===== src/rtl/gray_count_receiver.sv =====
// Receives a Gray-coded count from a foreign clock domain, synchronizes and decodes it,
// and reports per-update deltas plus a sticky error on illegal multi-bit Gray steps.
module gray_count_receiver #(
   parameter int DATA_WIDTH  = 8,
   parameter int SYNC_STAGES = 2
) (
   input  logic                  clk,
   input  logic                  resetn,
   input  logic [DATA_WIDTH-1:0] gray_in,
   input  logic                  err_clr,
   output logic [DATA_WIDTH-1:0] bin_out,
   output logic                  upd,
   output logic [DATA_WIDTH-1:0] delta,
   output logic                  err,
   output logic                  ready
);

   typedef enum logic [1:0] {FILL, BASE, TRACK, FAULT} state_t;

   localparam int CW = $clog2(SYNC_STAGES + 1);
   localparam logic [CW-1:0] FILL_LAST = CW'(SYNC_STAGES - 1);

   state_t                                state, state_nx;
   logic [CW-1:0]                         fill_cnt, fill_nx;
   logic [SYNC_STAGES-1:0][DATA_WIDTH-1:0] sync_q;
   logic [DATA_WIDTH-1:0]                 prev_gray;
   logic [DATA_WIDTH-1:0]                 sync_out, bin_dec, diff;
   logic                                  tracking, changed, multi;

   function automatic logic [DATA_WIDTH-1:0] gray2bin(input logic [DATA_WIDTH-1:0] g);
      logic [DATA_WIDTH-1:0] b;
      b[DATA_WIDTH-1] = g[DATA_WIDTH-1];
      for (int i = DATA_WIDTH - 2; i >= 0; i--) b[i] = b[i+1] ^ g[i];
      return b;
   endfunction

   assign sync_out = sync_q[SYNC_STAGES-1];
   assign bin_dec  = gray2bin(sync_out);
   assign diff     = sync_out ^ prev_gray;
   assign changed  = |diff;
   // Clearing the lowest set bit leaves something only when two or more bits moved.
   assign multi    = changed && |(diff & (diff - 1'b1));
   assign tracking = (state == TRACK) || (state == FAULT);
   assign ready    = tracking;

   always_ff @(posedge clk) begin
      // NOTE: sequential state uses non-blocking assignments so every flop samples pre-edge values.
      if (!resetn) begin
         state    <= FILL;
         fill_cnt <= '0;
      end else begin
         state    <= state_nx;
         fill_cnt <= fill_nx;
      end
   end

   always_comb begin
      // NOTE: defaults first so no path through the case leaves a signal unassigned (no latches).
      state_nx = state;
      fill_nx  = fill_cnt;
      case (state)
         FILL:    if (fill_cnt == FILL_LAST) state_nx = BASE;
                  else                       fill_nx  = fill_cnt + 1'b1;
         BASE:    state_nx = TRACK;
         TRACK:   if (multi) state_nx = FAULT;
         FAULT:   if (!multi && err_clr) state_nx = TRACK;
         default: state_nx = FILL;
      endcase
   end

   // Plain flop chain: no logic between stages so each stage only resolves metastability.
   always_ff @(posedge clk) begin
      if (!resetn) sync_q <= '0;
      else         sync_q <= {sync_q[SYNC_STAGES-2:0], gray_in};
   end

   always_ff @(posedge clk) begin
      if (!resetn) begin
         prev_gray <= '0;
         bin_out   <= '0;
         upd       <= 1'b0;
         delta     <= '0;
         err       <= 1'b0;
      end else begin
         upd   <= 1'b0;
         delta <= '0;
         if (state == BASE) begin
            prev_gray <= sync_out;
            bin_out   <= bin_dec;
         end else if (tracking && changed) begin
            prev_gray <= sync_out;
            bin_out   <= bin_dec;
            upd       <= 1'b1;
            delta     <= bin_dec - bin_out;
         end
         // A fresh illegal step outranks a concurrent clear request.
         if (tracking && multi)                err <= 1'b1;
         else if (state == FAULT && err_clr)   err <= 1'b0;
      end
   end

endmodule


===== config.mk =====
export PLATFORM = asap7
export DESIGN_NAME = gray_count_receiver
export DESIGN_NICKNAME = d
export VERILOG_FILES = /design/src/rtl/gray_count_receiver.sv
export SDC_FILE = /design/constraint.sdc
export NUM_CORES = 1
export LEC_CHECK = 0
export BUFFER_PORTS_ARGS = -buffer_cell BUFx4_ASAP7_75t_R
export CAP_MARGIN = 20
export CORE_ASPECT_RATIO = 1.25
export CORE_UTILIZATION = 50
export CORNER = BC
export DETAILED_ROUTE_END_ITERATION = 6
export PLACE_DENSITY = 0.72
export SLEW_MARGIN = 25
export SYNTH_ARGS = -nofsm -noshare
export SYNTH_HDL_FRONTEND = slang
export SYNTH_SLANG_ARGS = --single-unit

===== constraint.sdc =====
# times in ps, capacitances in fF
create_clock -name clk -period 420 [get_ports clk]
set_clock_uncertainty 20 [all_clocks]
set_input_delay 63 -clock clk [delete_from_list [all_inputs] [get_ports clk]]
set_output_delay 63 -clock clk [all_outputs]
set_load 1 [all_outputs]

# Word level (Yosys, flattened, before mapping)
# Index checks and enable logic that the tools add are counted.
[totals]
out_inout_bits = 19
input_bits = 11
word_cells = 58
register_bits = 46
[op_classes]
n_mux = 11
reduce_logical = 16
n_addsub = 3
n_bitwise = 12
eq_ne = 7
[ops]
columns = ["cell", "n"]
rows = [
  ["$mux 8", 4],
  ["$reduce_or 8->1", 2],
  ["$and 8x8->8", 1],
  ["$pmux 2 s4", 1],
  ["$sub 8x1->8 const B", 1],
  ["$sub 8x8->8", 1],
  ["$xor 8x8->8", 1],
  ["$xor 1x1->1", 7],
  ["$mux 2", 3],
  ["$logic_and 1x1->1", 5],
  ["$eq 2x1->1 const B", 2],
  ["$eq 2x2->1 const B", 2],
  ["$ne 2x2->1 const B", 2],
  ["$reduce_bool 2->1", 2],
  ["$mux 1", 3],
  ["$not 1->1", 3],
  ["$reduce_and 3->1", 1],
  ["$reduce_or 3->1", 1],
  ["$add 2x1->2 const B", 1],
  ["$logic_not 2->1", 1],
  ["$ne 2x1->1 const B", 1],
  ["$reduce_and 2->1", 1],
  ["$reduce_or 2->1", 1],
  ["$logic_not 1->1", 1],
  ["$logic_or 1x1->1", 1],
]

# Logic depth before layout (Yosys ltp)
# Gate-level depths: netlist of run 1.
[depth]
depth_word = 9
mapped_depth = 13
mapped_depth_nobuf = 12

# Worst setup path before layout of run 1
# Ideal clock, no wire load.
[synth_path]
path_kind = "reg2reg"
from = "register sync_q (netlist bit sync_out[3])"
to = "register delta[6]"
synth_period_minus_slack_ps = 357.1
arrival_time_ps = 322.1
required_time_ps = 384.9
path_stages_with_launch = 14
path_buffers = 1
path_slack_ps = 62.9
setup_ps = 15.1
path_cell_list = "DFFHQNx1 > XNOR2x2 > XNOR2x1 > XNOR2x2 > XNOR2x2 > XNOR2x1 > OR2x2 > BUFx3 > FAx1 > AND2x2 > MAJx2 > AO221x1 > AND3x1 > OA21x2"
[synth_via]
elab_chain_len = 5
elab_cells_between_ends = 10
cone_classes = "add/sub: 1; bitwise: 6; reduce/logical: 3"
[synth_rtl]
columns = ["item", "line", "text"]
rows = [
  ["start: declaration", "25", "logic [SYNC_STAGES-1:0][DATA_WIDTH-1:0] sync_q;"],
  ["start signal: assignment", "74", "else sync_q <= {sync_q[SYNC_STAGES-2:0], gray_in};"],
  ["$xor 1x1->1 (*) (3 in series)", "33", "for (int i = DATA_WIDTH - 2; i >= 0; i--) b[i] = b[i+1] ^ g[i];"],
  ["net bin_dec[1]", "27", "logic [DATA_WIDTH-1:0] sync_out, bin_dec, diff;"],
  ["$xor 1x1->1", "33", ""],
  ["$sub 8x8->8 (*)", "94", "delta <= bin_dec - bin_out;"],
  ["end signal: assignment", "94", ""],
  ["end: declaration", "13", "output logic [DATA_WIDTH-1:0] delta,"],
]
# The timed path passes the listed nets; every way through them passes the cells marked *.
# A chain may end at the register's enable or synchronous reset.

# Worst setup path in the final report of run 1
# Same ends and word-level chain as after synthesis.

==> impl_metrics.py, run 1 <==
metrics = {
    "run_status": {
        "status": "complete, no violations",
    },
    "clocking": {
        "clk_latency_ps": 43,
        "post-cts-setup-buffers": 0,
        "clkSinkCount": 45,
        "htreeDepth": 2,
        "path_clk_slew_ps": 34,
        "clockRootBuffer": "BUFx2",
        "cts-buffers-inserted": 5,
        "holdBufCountCts": 0,
        "cts_max_path_buffers": 2,
        "post_cts_resized": 0,
        "cts_tree": "built",
    },
    "worst_setup_path": {
        "path_class": "reg -> reg",
        "critical_path.startpoint_type": "flip-flop",
        "endpoint_kind": "flip-flop",
        "crit_arrival_ps": 375,
        "crit_required_ps": 435,
        "worst-path-max-fanout": 5,
    },
    "sta": {
        "hold_violations": 0,
        "tightest_slew_ps": 82.7,
        "tns_ps": 0,
        "maxSlewViolCount": 0,
        "min_period_ps": 360,
        "setup_viol": 0,
        "rsz0062_at_grt": "false",
        "clock.fmax_mhz": 2780,
        "finalCritPeriodShare_pct": 85.7,
        "max_slew_margin_pct": 74.2,
    },
    "route": {
        "via_per_inst": 5.78,
        "wl_m4_um": 30,
        "wl_m2_um": 173,
        "drc": 0,
        "vias": 1909,
        "dr.pass1.iters": 2,
        "ant_nets": 0,
        "routed_wl_um": 468,
        "drt_iter0_markers": 48,
        "wire_per_inst_um": 1.42,
        "dr_wl_m3_um": 250,
    },
    "floorplanning": {
        "initial_utilization_pct": 51.0,
        "core_area_um2": 63.5,
        "fp.dieH_um": 11.0,
        "die_area_um2": 101,
        "num_rows": 33,
        "die_x_um": 9.20,
        "io_pins": 30,
    },
    "placed_design": {
        "dp_cells": 322,
        "port_buffers": 29,
        "routabilityCongestion": 0.534,
        "dp_hpwl_um": 367,
        "placed_cell_area_um2": 36.4,
    },
    "grt": {
        "grt_max_degree": 30,
        "grt_pass1_vias": 1891,
        "gr-usage-all-layers_pct": 5.98,
        "grt_pass1_wl_um": 779,
        "overflow": 0,
    },
    "synth": {
        "synth_cell_type_count": 31,
        "ys_ff_latch": 45,
        "synth_area_um2": 32.4,
        "syn_avg_cell_area_um2": 0.136,
        "yosysSeqAreaShare_pct": 40.5,
        "ys.warnings.count": 1,
        "syn_inst": 238,
        "postSynth.asyncResetShare_pct": 0,
        "syn-num-nets": 250,
        "ys.flop_type": "DFFHQNx1",
    },
    "final_layout": {
        "area_growth_pct": 14.7,
        "final_common_cell": "DFFHQNx1",
        "layout.cells.non_filler": 330,
        "drive_above_1_share_pct": 44.3,
        "diodes": 0,
        "postLayoutCoreUtil_pct": 58.4,
        "final_cell_mix": "45 x DFFHQNx1, 30 x INVx1, 29 x BUFx4",
        "final_nets": 275,
        "fillers": 319,
        "design_area_um2": 37.1,
    },
    "power_and_ir_drop": {
        "powerDensity_nw_per_um2": 14700,
        "p_leak_uw": 0.0241,
        "vdd_ir_drop_max_mv": 2.65,
    },
    "flow_run": {
        "max_cap_violations": 0,
    },
    "min_path": {
        "hold_path.class": "in -> reg",
    },
}
## routing by layer
layer / part of all wire (%) / vias up / GRT usage [%]
M7: 0 / - / 0
M6: 0 / 0 / 0
M5: 2.8 / 0 / 2.03
M4: 6.4 / 16 / 2.47
M3: 53 / 69 / 13.8
M2: 37 / 1010 / 10.6
M1: - / 814 / -
## critical path, cell delays in order (launching register included)
cell and delay (ps):
DFFHQNx1 57, XNOR2x2 35, XNOR2x1 17, XNOR2x2 26, XNOR2x2 33, XNOR2x1 21
OR2x2 23, FAx1 25, AND2x2 22, MAJx2 18, AO221x1 19, AND3x1 19
OA21x2 16
## cell families after synthesis
logic type | after synthesis | synth area share (%)
AOI/OAI and AO/OA | 43 | 15.5
adders and majority gates | 4 | 1.85
xor gates and xnor gates | 28 | 14.0
DFF | 45 | 40.5
and+or+nand+nor | 77 | 21.5
buffers and inverters | 41 | 6.58
## power breakdown
part	internal, uW	switching, uW
combinational	136	104
sequential	198	22.6
clock	23.4	61.7
total	357	188
## sequential cells by signal (all words and copies together), names as in the netlist
name / flops
sync_q: 8
delta: 8
fill_cnt: 2
state: 2
upd: 1
bin_out: 8
prev_gray: 7
err: 1
sync_out: 8
## layout make-up
class | count | area, um^2 | share of cell area, %
Clock buffer | 5 | 0.365 | 0.982
Multi-Input combinational cell | 152 | 17.1 | 46.1
Inverter | 30 | 1.31 | 3.53
Sequential cell | 45 | 13.1 | 35.3
Clock inverter | 3 | 0.321 | 0.864
Timing Repair Buffer | 29 | 2.96 | 7.97
Tap cell | 66 | 1.92 | 5.18
## Yosys cell counts (4+ instances only)
| master | n | area [um^2] |
|---|---|---|
| NOR2x1 | 11 | 0.962 |
| AO21x1 | 8 | 0.700 |
| AND3x1 | 9 | 0.787 |
| XOR2x2 | 4 | 0.642 |
| DFFHQNx1 | 45 | 13.1 |
| BUFx2 | 10 | 0.729 |
| XNOR2x2 | 21 | 3.37 |
| AND2x2 | 16 | 1.40 |
| OA211x2 | 17 | 1.98 |
| OA21x2 | 5 | 0.510 |
| OR2x2 | 11 | 0.962 |
| NAND2x1 | 21 | 1.84 |
| INVx1 | 30 | 1.31 |
## worst paths after layout
| kind | start | endpoint | slack (ps) | cells past startpoint |
|---|---|---|---|---|
| max | sync_out[3]$_SDFF_PN0_ | delta[6]$_SDFF_PP0_ | 60 | 12 |
| max reg2reg | sync_out[3]$_SDFF_PN0_ | delta[6]$_SDFF_PP0_ | 60 | 12 |
| min | gray_in[2] | sync_q[2]$_SDFF_PN0_ | 14 | 2 |
| min reg2reg | sync_q[1]$_SDFF_PN0_ | sync_out[1]$_SDFF_PN0_ | 15 | 1 |
## per-stage QoR
stage / hold slack (ps) / setup WS [ps] / total power, uW
after floorplan: 12.8 / 62.9 / 434
after global placement: 13.0 / 64.7 / 466
after detailed placement: 13.0 / 60.3 / 468
after CTS: 13.0 / 59.4 / 549
after global routing: 11.4 / 49.1 / 563
final: 14.2 / 60.2 / 546
(Power assumes the default switching activity.)
==> run 2: changes to the inputs <==
Settings changed: ABC_AREA from default to 1, PLACE_DENSITY 0.72 to 0.71.
==> run 2 against run 1 <==
Compared with the run above: clock-buffer cell count unchanged; sequential power is 21% higher; worst setup slack improved by 5.8 ps; non-clock buffer count is 1 higher; critical endpoint is now bin_out[0]$_SDFFE_PN0P_.
==> impl_metrics.py, run 2 <==
metrics = {
    "grt": {
        "grt_pass1_wl_um": 925,
        "overflow": 0,
        "grt_max_degree": 22,
        "grt_pass1_vias": 2241,
        "gr-usage-all-layers_pct": 6.44,
    },
    "sta": {
        "hold_violations": 0,
        "maxSlewViolCount": 0,
        "tightest_slew_ps": 103,
        "tns_ps": 0,
        "setup_viol": 0,
        "max_slew_margin_pct": 67.7,
        "rsz0062_at_grt": "false",
        "finalCritPeriodShare_pct": 84.3,
        "clock.fmax_mhz": 2830,
        "min_period_ps": 354,
    },
    "route": {
        "wire_per_inst_um": 1.40,
        "via_per_inst": 5.83,
        "drc": 0,
        "ant_nets": 0,
        "drt_iter0_markers": 39,
        "routed_wl_um": 539,
        "vias": 2243,
        "dr.pass1.iters": 2,
    },
    "power_and_ir_drop": {
        "power_frac_comb_pct": 53.8,
        "internal_power_uw": 447,
        "vdd_ir_drop_max_mv": 3.25,
        "p_leak_uw": 0.0242,
        "power.share.sequential_pct": 34.9,
        "power.switching_uw": 316,
        "switching_share_pct": 41.4,
        "clockPowerShare_pct": 11.3,
        "powerDensity_nw_per_um2": 18500,
    },
    "worst_setup_path": {
        "path_class": "reg -> reg",
        "r2r_slack_ps": 66,
        "crit_arrival_ps": 367,
        "critical_path.startpoint_type": "flip-flop",
        "crit_required_ps": 433,
        "reg2reg_depth": 12,
        "r2r-end": "bin_out[0]$_SDFFE_PN0P_",
        "rr_startpoint": "sync_out[1]$_SDFF_PN0_",
        "worst-path-max-fanout": 16,
        "endpoint_kind": "flip-flop",
    },
    "synth": {
        "syn_inst": 290,
        "synth_top_area_share_pct": 35.7,
        "synth_common_cells": "45 x DFFHQNx1, 38 x AOI21x1, 37 x INVx1",
        "synth_top_area_cell": "DFFHQNx1",
        "synth_cell_type_count": 27,
        "syn-num-nets": 302,
        "yosysSeqAreaShare_pct": 35.7,
        "synth.most_common_cell": "DFFHQNx1",
        "ys_ff_latch": 45,
        "synth_area_um2": 36.8,
        "synthTopCellsByArea": "DFFHQNx1 36%, AOI21x1 12%, OAI21x1 9.5%, NOR2x1 6.9%, AO21x1 5.0%",
        "ys.warnings.count": 1,
        "ys.flop_type": "DFFHQNx1",
        "syn_avg_cell_area_um2": 0.127,
        "postSynth.asyncResetShare_pct": 0,
    },
    "floorplanning": {
        "num_rows": 35,
        "die_area_um2": 112,
        "core_area_um2": 72.0,
        "io_pins": 30,
        "die_x_um": 9.67,
        "fp.dieH_um": 11.6,
        "initial_utilization_pct": 51.1,
    },
    "clocking": {
        "post_cts_resized": 0,
        "clkSinkCount": 45,
        "post-cts-setup-buffers": 0,
        "cts-buffers-inserted": 5,
        "holdBufCountCts": 0,
        "clk_latency_ps": 43,
        "htreeDepth": 2,
        "cts_max_path_buffers": 2,
        "cts_tree": "built",
        "clockRootBuffer": "BUFx2",
        "path_clk_slew_ps": 34,
    },
    "final_layout": {
        "seqCellArea_um2": 13.1,
        "design_area_um2": 41.3,
        "area_growth_pct": 12.2,
        "diodes": 0,
        "drive_above_1_share_pct": 29.8,
        "final_common_cell": "DFFHQNx1",
        "multi_input_area_um2": 20.7,
        "final_cell_mix": "45 x DFFHQNx1, 38 x AOI21x1, 37 x INVx1",
        "fillers": 398,
        "final_nets": 326,
    },
    "placed_design": {
        "placed_cell_area_um2": 40.6,
        "port_buffers": 29,
        "dp_hpwl_um": 450,
        "routabilityCongestion": 0.550,
    },
    "min_path": {
        "hold_start": "sync_q[2]$_SDFF_PN0_",
        "hold_depth": 1,
        "hold_path.class": "reg -> reg",
        "hold_path_end": "sync_out[2]$_SDFF_PN0_",
    },
    "flow_run": {
        "max_cap_violations": 0,
    },
    "run_status": {
        "status": "complete, no violations",
    },
}
==> run 2: layer usage <==
layer | routed length [um] | GRT usage (%)
M7 | 0 | 0
M6 | 0 | 0
M5 | 15 | 1.87
M4 | 33 | 2.23
M3 | 303 | 14.8
M2 | 187 | 12.1
==> run 2: layout make-up <==
type	count	share of cell area [%]
Clock inverter	3	0.777
Tap cell	70	4.95
Inverter	38	4.06
Multi-Input combinational cell	194	50.1
Clock buffer	5	0.883
Timing Repair Buffer	30	7.39
Sequential cell	45	31.8
==> run 2: worst max path at each step <==
stage | startpoint | end | depth (start not counted)
global route | sync_out[1]$_SDFF_PN0_ | bin_out[0]$_SDFFE_PN0P_ | 12
floorplan | sync_out[7]$_SDFF_PN0_ | delta[6]$_SDFF_PP0_ | 14
detailed placement | sync_out[1]$_SDFF_PN0_ | bin_out[0]$_SDFFE_PN0P_ | 12
CTS | sync_out[1]$_SDFF_PN0_ | bin_out[0]$_SDFFE_PN0P_ | 12
finish | sync_out[1]$_SDFF_PN0_ | bin_out[0]$_SDFFE_PN0P_ | 12
global placement | sync_out[1]$_SDFF_PN0_ | bin_out[0]$_SDFFE_PN0P_ | 12
==> run 2: metrics by stage <==
step / total power (uW) / hold WS, ps / utilization [%] / std cells / setup WS, ps
2_1_floorplan: 623 / 12.8 / - / 290 / 107
3_3_place_gp: 683 / 12.9 / 56.4 / 377 / 73.6
3_5_place_dp: 687 / 13.1 / 56.4 / 377 / 69.2
4_1_cts: 769 / 13.2 / 57.3 / 385 / 66.3
5_1_grt: 792 / 12.0 / 57.3 / 385 / 47.8
6_report: 764 / 12.1 / 57.3 / 385 / 66.0
==> run 2: logic make-up after synthesis <==
family,after synthesis,share of synthesized area [%]
AO/OA/AOI/OAI,107,31.6
XOR/XNOR,11,4.80
adder cells (fa/ha/maj),2,0.912
buffers and inverters,51,8.05
flip-flops,45,35.7
AND/OR/NAND/NOR,74,18.9
==> run 2: power by group through the flow <==
stage / Combinational, uW / Clock [uW] / Sequential (uW)
3_5_place_dp: 413 / 0 / 274
5_1_grt: 431 / 91.6 / 269
3_3_place_gp: 410 / 0 / 273
6_report: 411 / 86.3 / 266
2_1_floorplan: 355 / 0 / 268
4_1_cts: 413 / 88.4 / 267
==> run 2: critical path: stages, from the launching register on <==
cell	delay, ps
DFFHQNx1	64
XOR2x2	34
NOR2x1	12
NAND2x1	14
NOR2x1	12
AND2x2	19
NAND2x1	11
NOR2x1	13
NAND2x1	13
OA21x2	35
INVx1	52
AO21x1	32
AOI21x1	9
==> run 3: changes to the inputs <==
Settings changed: PLACE_DENSITY 0.71 to 0.74.
Clock period 420 ps to 310 ps, I/O delays scaled along.
==> run 3 against run 2 <==
Compared with the run above: hold slack got worse by 3.2 ps; worst setup slack got worse by 64 ps; sequential power is 35% higher; critical endpoint is now delta[6]$_SDFF_PP0_.
==> impl_metrics.py, run 3 (synthesis results as in run 2) <==
metrics = {
    "route": {
        "vias": 2362,
        "ant_nets": 0,
        "drt_iter0_markers": 25,
        "dr.pass1.iters": 3,
        "via_per_inst": 5.65,
        "routed_wl_um": 559,
        "drc": 0,
        "wire_per_inst_um": 1.34,
    },
    "sta": {
        "clock.fmax_mhz": 3250,
        "rsz0062_at_grt": "true",
        "worst_slack_ps": 2.01,
        "min_period_ps": 308,
        "tightest_slew_ps": 53.8,
        "hold_violations": 0,
        "finalCritPeriodShare_pct": 99.4,
        "max_slew_margin_pct": 83.2,
        "setup_viol": 0,
        "maxSlewViolCount": 0,
    },
    "floorplanning": {
        "num_rows": 35,
        "io_pins": 30,
        "initial_utilization_pct": 51.1,
        "fp.dieH_um": 11.6,
        "core_area_um2": 72.0,
        "die_x_um": 9.67,
        "die_area_um2": 112,
    },
    "clocking": {
        "cts-buffers-inserted": 5,
        "clk_latency_ps": 41,
        "htreeDepth": 2,
        "cts_tree": "built",
        "path_clk_slew_ps": 30,
        "cts_max_path_buffers": 2,
        "clockRootBuffer": "BUFx2",
        "clkSinkCount": 45,
    },
    "final_layout": {
        "seqCellArea_um2": 13.1,
        "drive_above_1_share_pct": 36.8,
        "final_nets": 359,
        "final_common_cell": "DFFHQNx1",
        "design_area_um2": 44.1,
        "multi_input_area_um2": 20.7,
        "fillers": 408,
        "diodes": 0,
        "final_cell_mix": "44 x DFFHQNx1, 38 x AOI21x1, 37 x INVx1",
        "area_growth_pct": 19.9,
    },
    "placed_design": {
        "routabilityCongestion": 0.548,
        "placed_cell_area_um2": 42.4,
        "port_buffers": 29,
        "dp_hpwl_um": 463,
        "post-place-ws_ps": 1.52,
    },
    "worst_setup_path": {
        "crit_arrival_ps": 319,
        "crit_chain": "XOR2x2 -> NAND2x2 -> AOI21x1 -> OAI21x1 -> AOI21x1 -> OAI21x1 -> AOI21x1 -> OAI21x1 -> FAx1 -> INVx1 -> AND3x1 -> OR3x1 -> AOI21x1",
        "crit_family": "compound AO/OA/AOI/OAI gates",
        "crit_top_cell": "AOI21x1",
        "endpoint_kind": "flip-flop",
        "slowest_delay_ps": 53,
        "crit_required_ps": 321,
        "crit_slowest_cell": "DFFHQNx2",
        "worst-path-max-fanout": 5,
        "path_buf_inv": 1,
        "critical_path.startpoint_type": "flip-flop",
        "path_class": "reg -> reg",
    },
    "power_and_ir_drop": {
        "powerDensity_nw_per_um2": 24000,
        "p_leak_uw": 0.0272,
        "vdd_ir_drop_max_mv": 4.77,
    },
    "grt": {
        "grt_max_degree": 22,
        "gr-usage-all-layers_pct": 6.75,
        "grt_pass1_vias": 2390,
        "overflow": 0,
        "grt_pass1_wl_um": 978,
    },
    "flow_run": {
        "max_cap_violations": 0,
    },
    "run_status": {
        "status": "complete, no violations",
    },
    "min_path": {
        "hold_path.class": "in -> reg",
    },
}
## run 3: layer usage
layer / global-route usage (%) / wire, um / vias up
M1: - / - / 1047
M2: 12.6 / 199 / 1247
M3: 15.6 / 314 / 51
M4: 2.34 / 30 / 17
M5: 1.76 / 15 / 0
M6: 0 / 0 / 0
M7: 0 / 0 / -
## run 3: final timing paths
| check | from | endpoint | slack, ps | cells after the start |
|---|---|---|---|---|
| setup / recovery | sync_out[7]$_SDFF_PN0_ | delta[6]$_SDFF_PP0_ | 2 | 13 |
| hold / removal | err_clr | err$_SDFFE_PN0P_ | 9 | 3 |
| setup reg to reg | sync_out[7]$_SDFF_PN0_ | delta[6]$_SDFF_PP0_ | 2 | 13 |
| hold reg to reg | sync_q[5]$_SDFF_PN0_ | sync_out[5]$_SDFF_PN0_ | 12 | 1 |
## run 3: metrics by stage
stage / util [%] / power, uW / setup TNS [ps] / hold slack [ps] / instances
after global placement: 58.9 / 954 / 0 / 12.9 / 396
after floorplan: - / 844 / -1.87 / 12.8 / 290
final: 61.3 / 1060 / 0 / 8.95 / 418
after detailed placement: 58.9 / 959 / 0 / 13.1 / 396
after global routing: 61.3 / 1100 / -17.0 / 6.73 / 418
after CTS: 60.3 / 1060 / 0 / 0.0826 / 409
## run 3: tightest hold or removal path: stages
cell,delay [ps]
BUFx4,15
AO21x1,14
AOI21x1,7
## run 3: report_power, final
| part | switching [uW] | total [uW] | internal, uW |
|---|---|---|---|
| clock | 71.0 | 107 | 35.7 |
| sequential | 43.7 | 358 | 314 |
| combinational | 306 | 594 | 288 |
## run 3: cell type report
type,count,area share [%]
multi-input combinational,194,46.9
inverter,38,3.80
timing repair buffer,63,13.5
clock inverter,1,0.165
sequential,45,29.8
tap,70,4.63
clock buffer,7,1.26
## run 3: timing repair
action	4_1_cts	5_1_grt
resized for setup	1	0
pin swaps	0	11
hold buffers	5	3
endpoints found under the setup margin	1	3
endpoints found under the hold margin	5	3
setup buffers	0	6
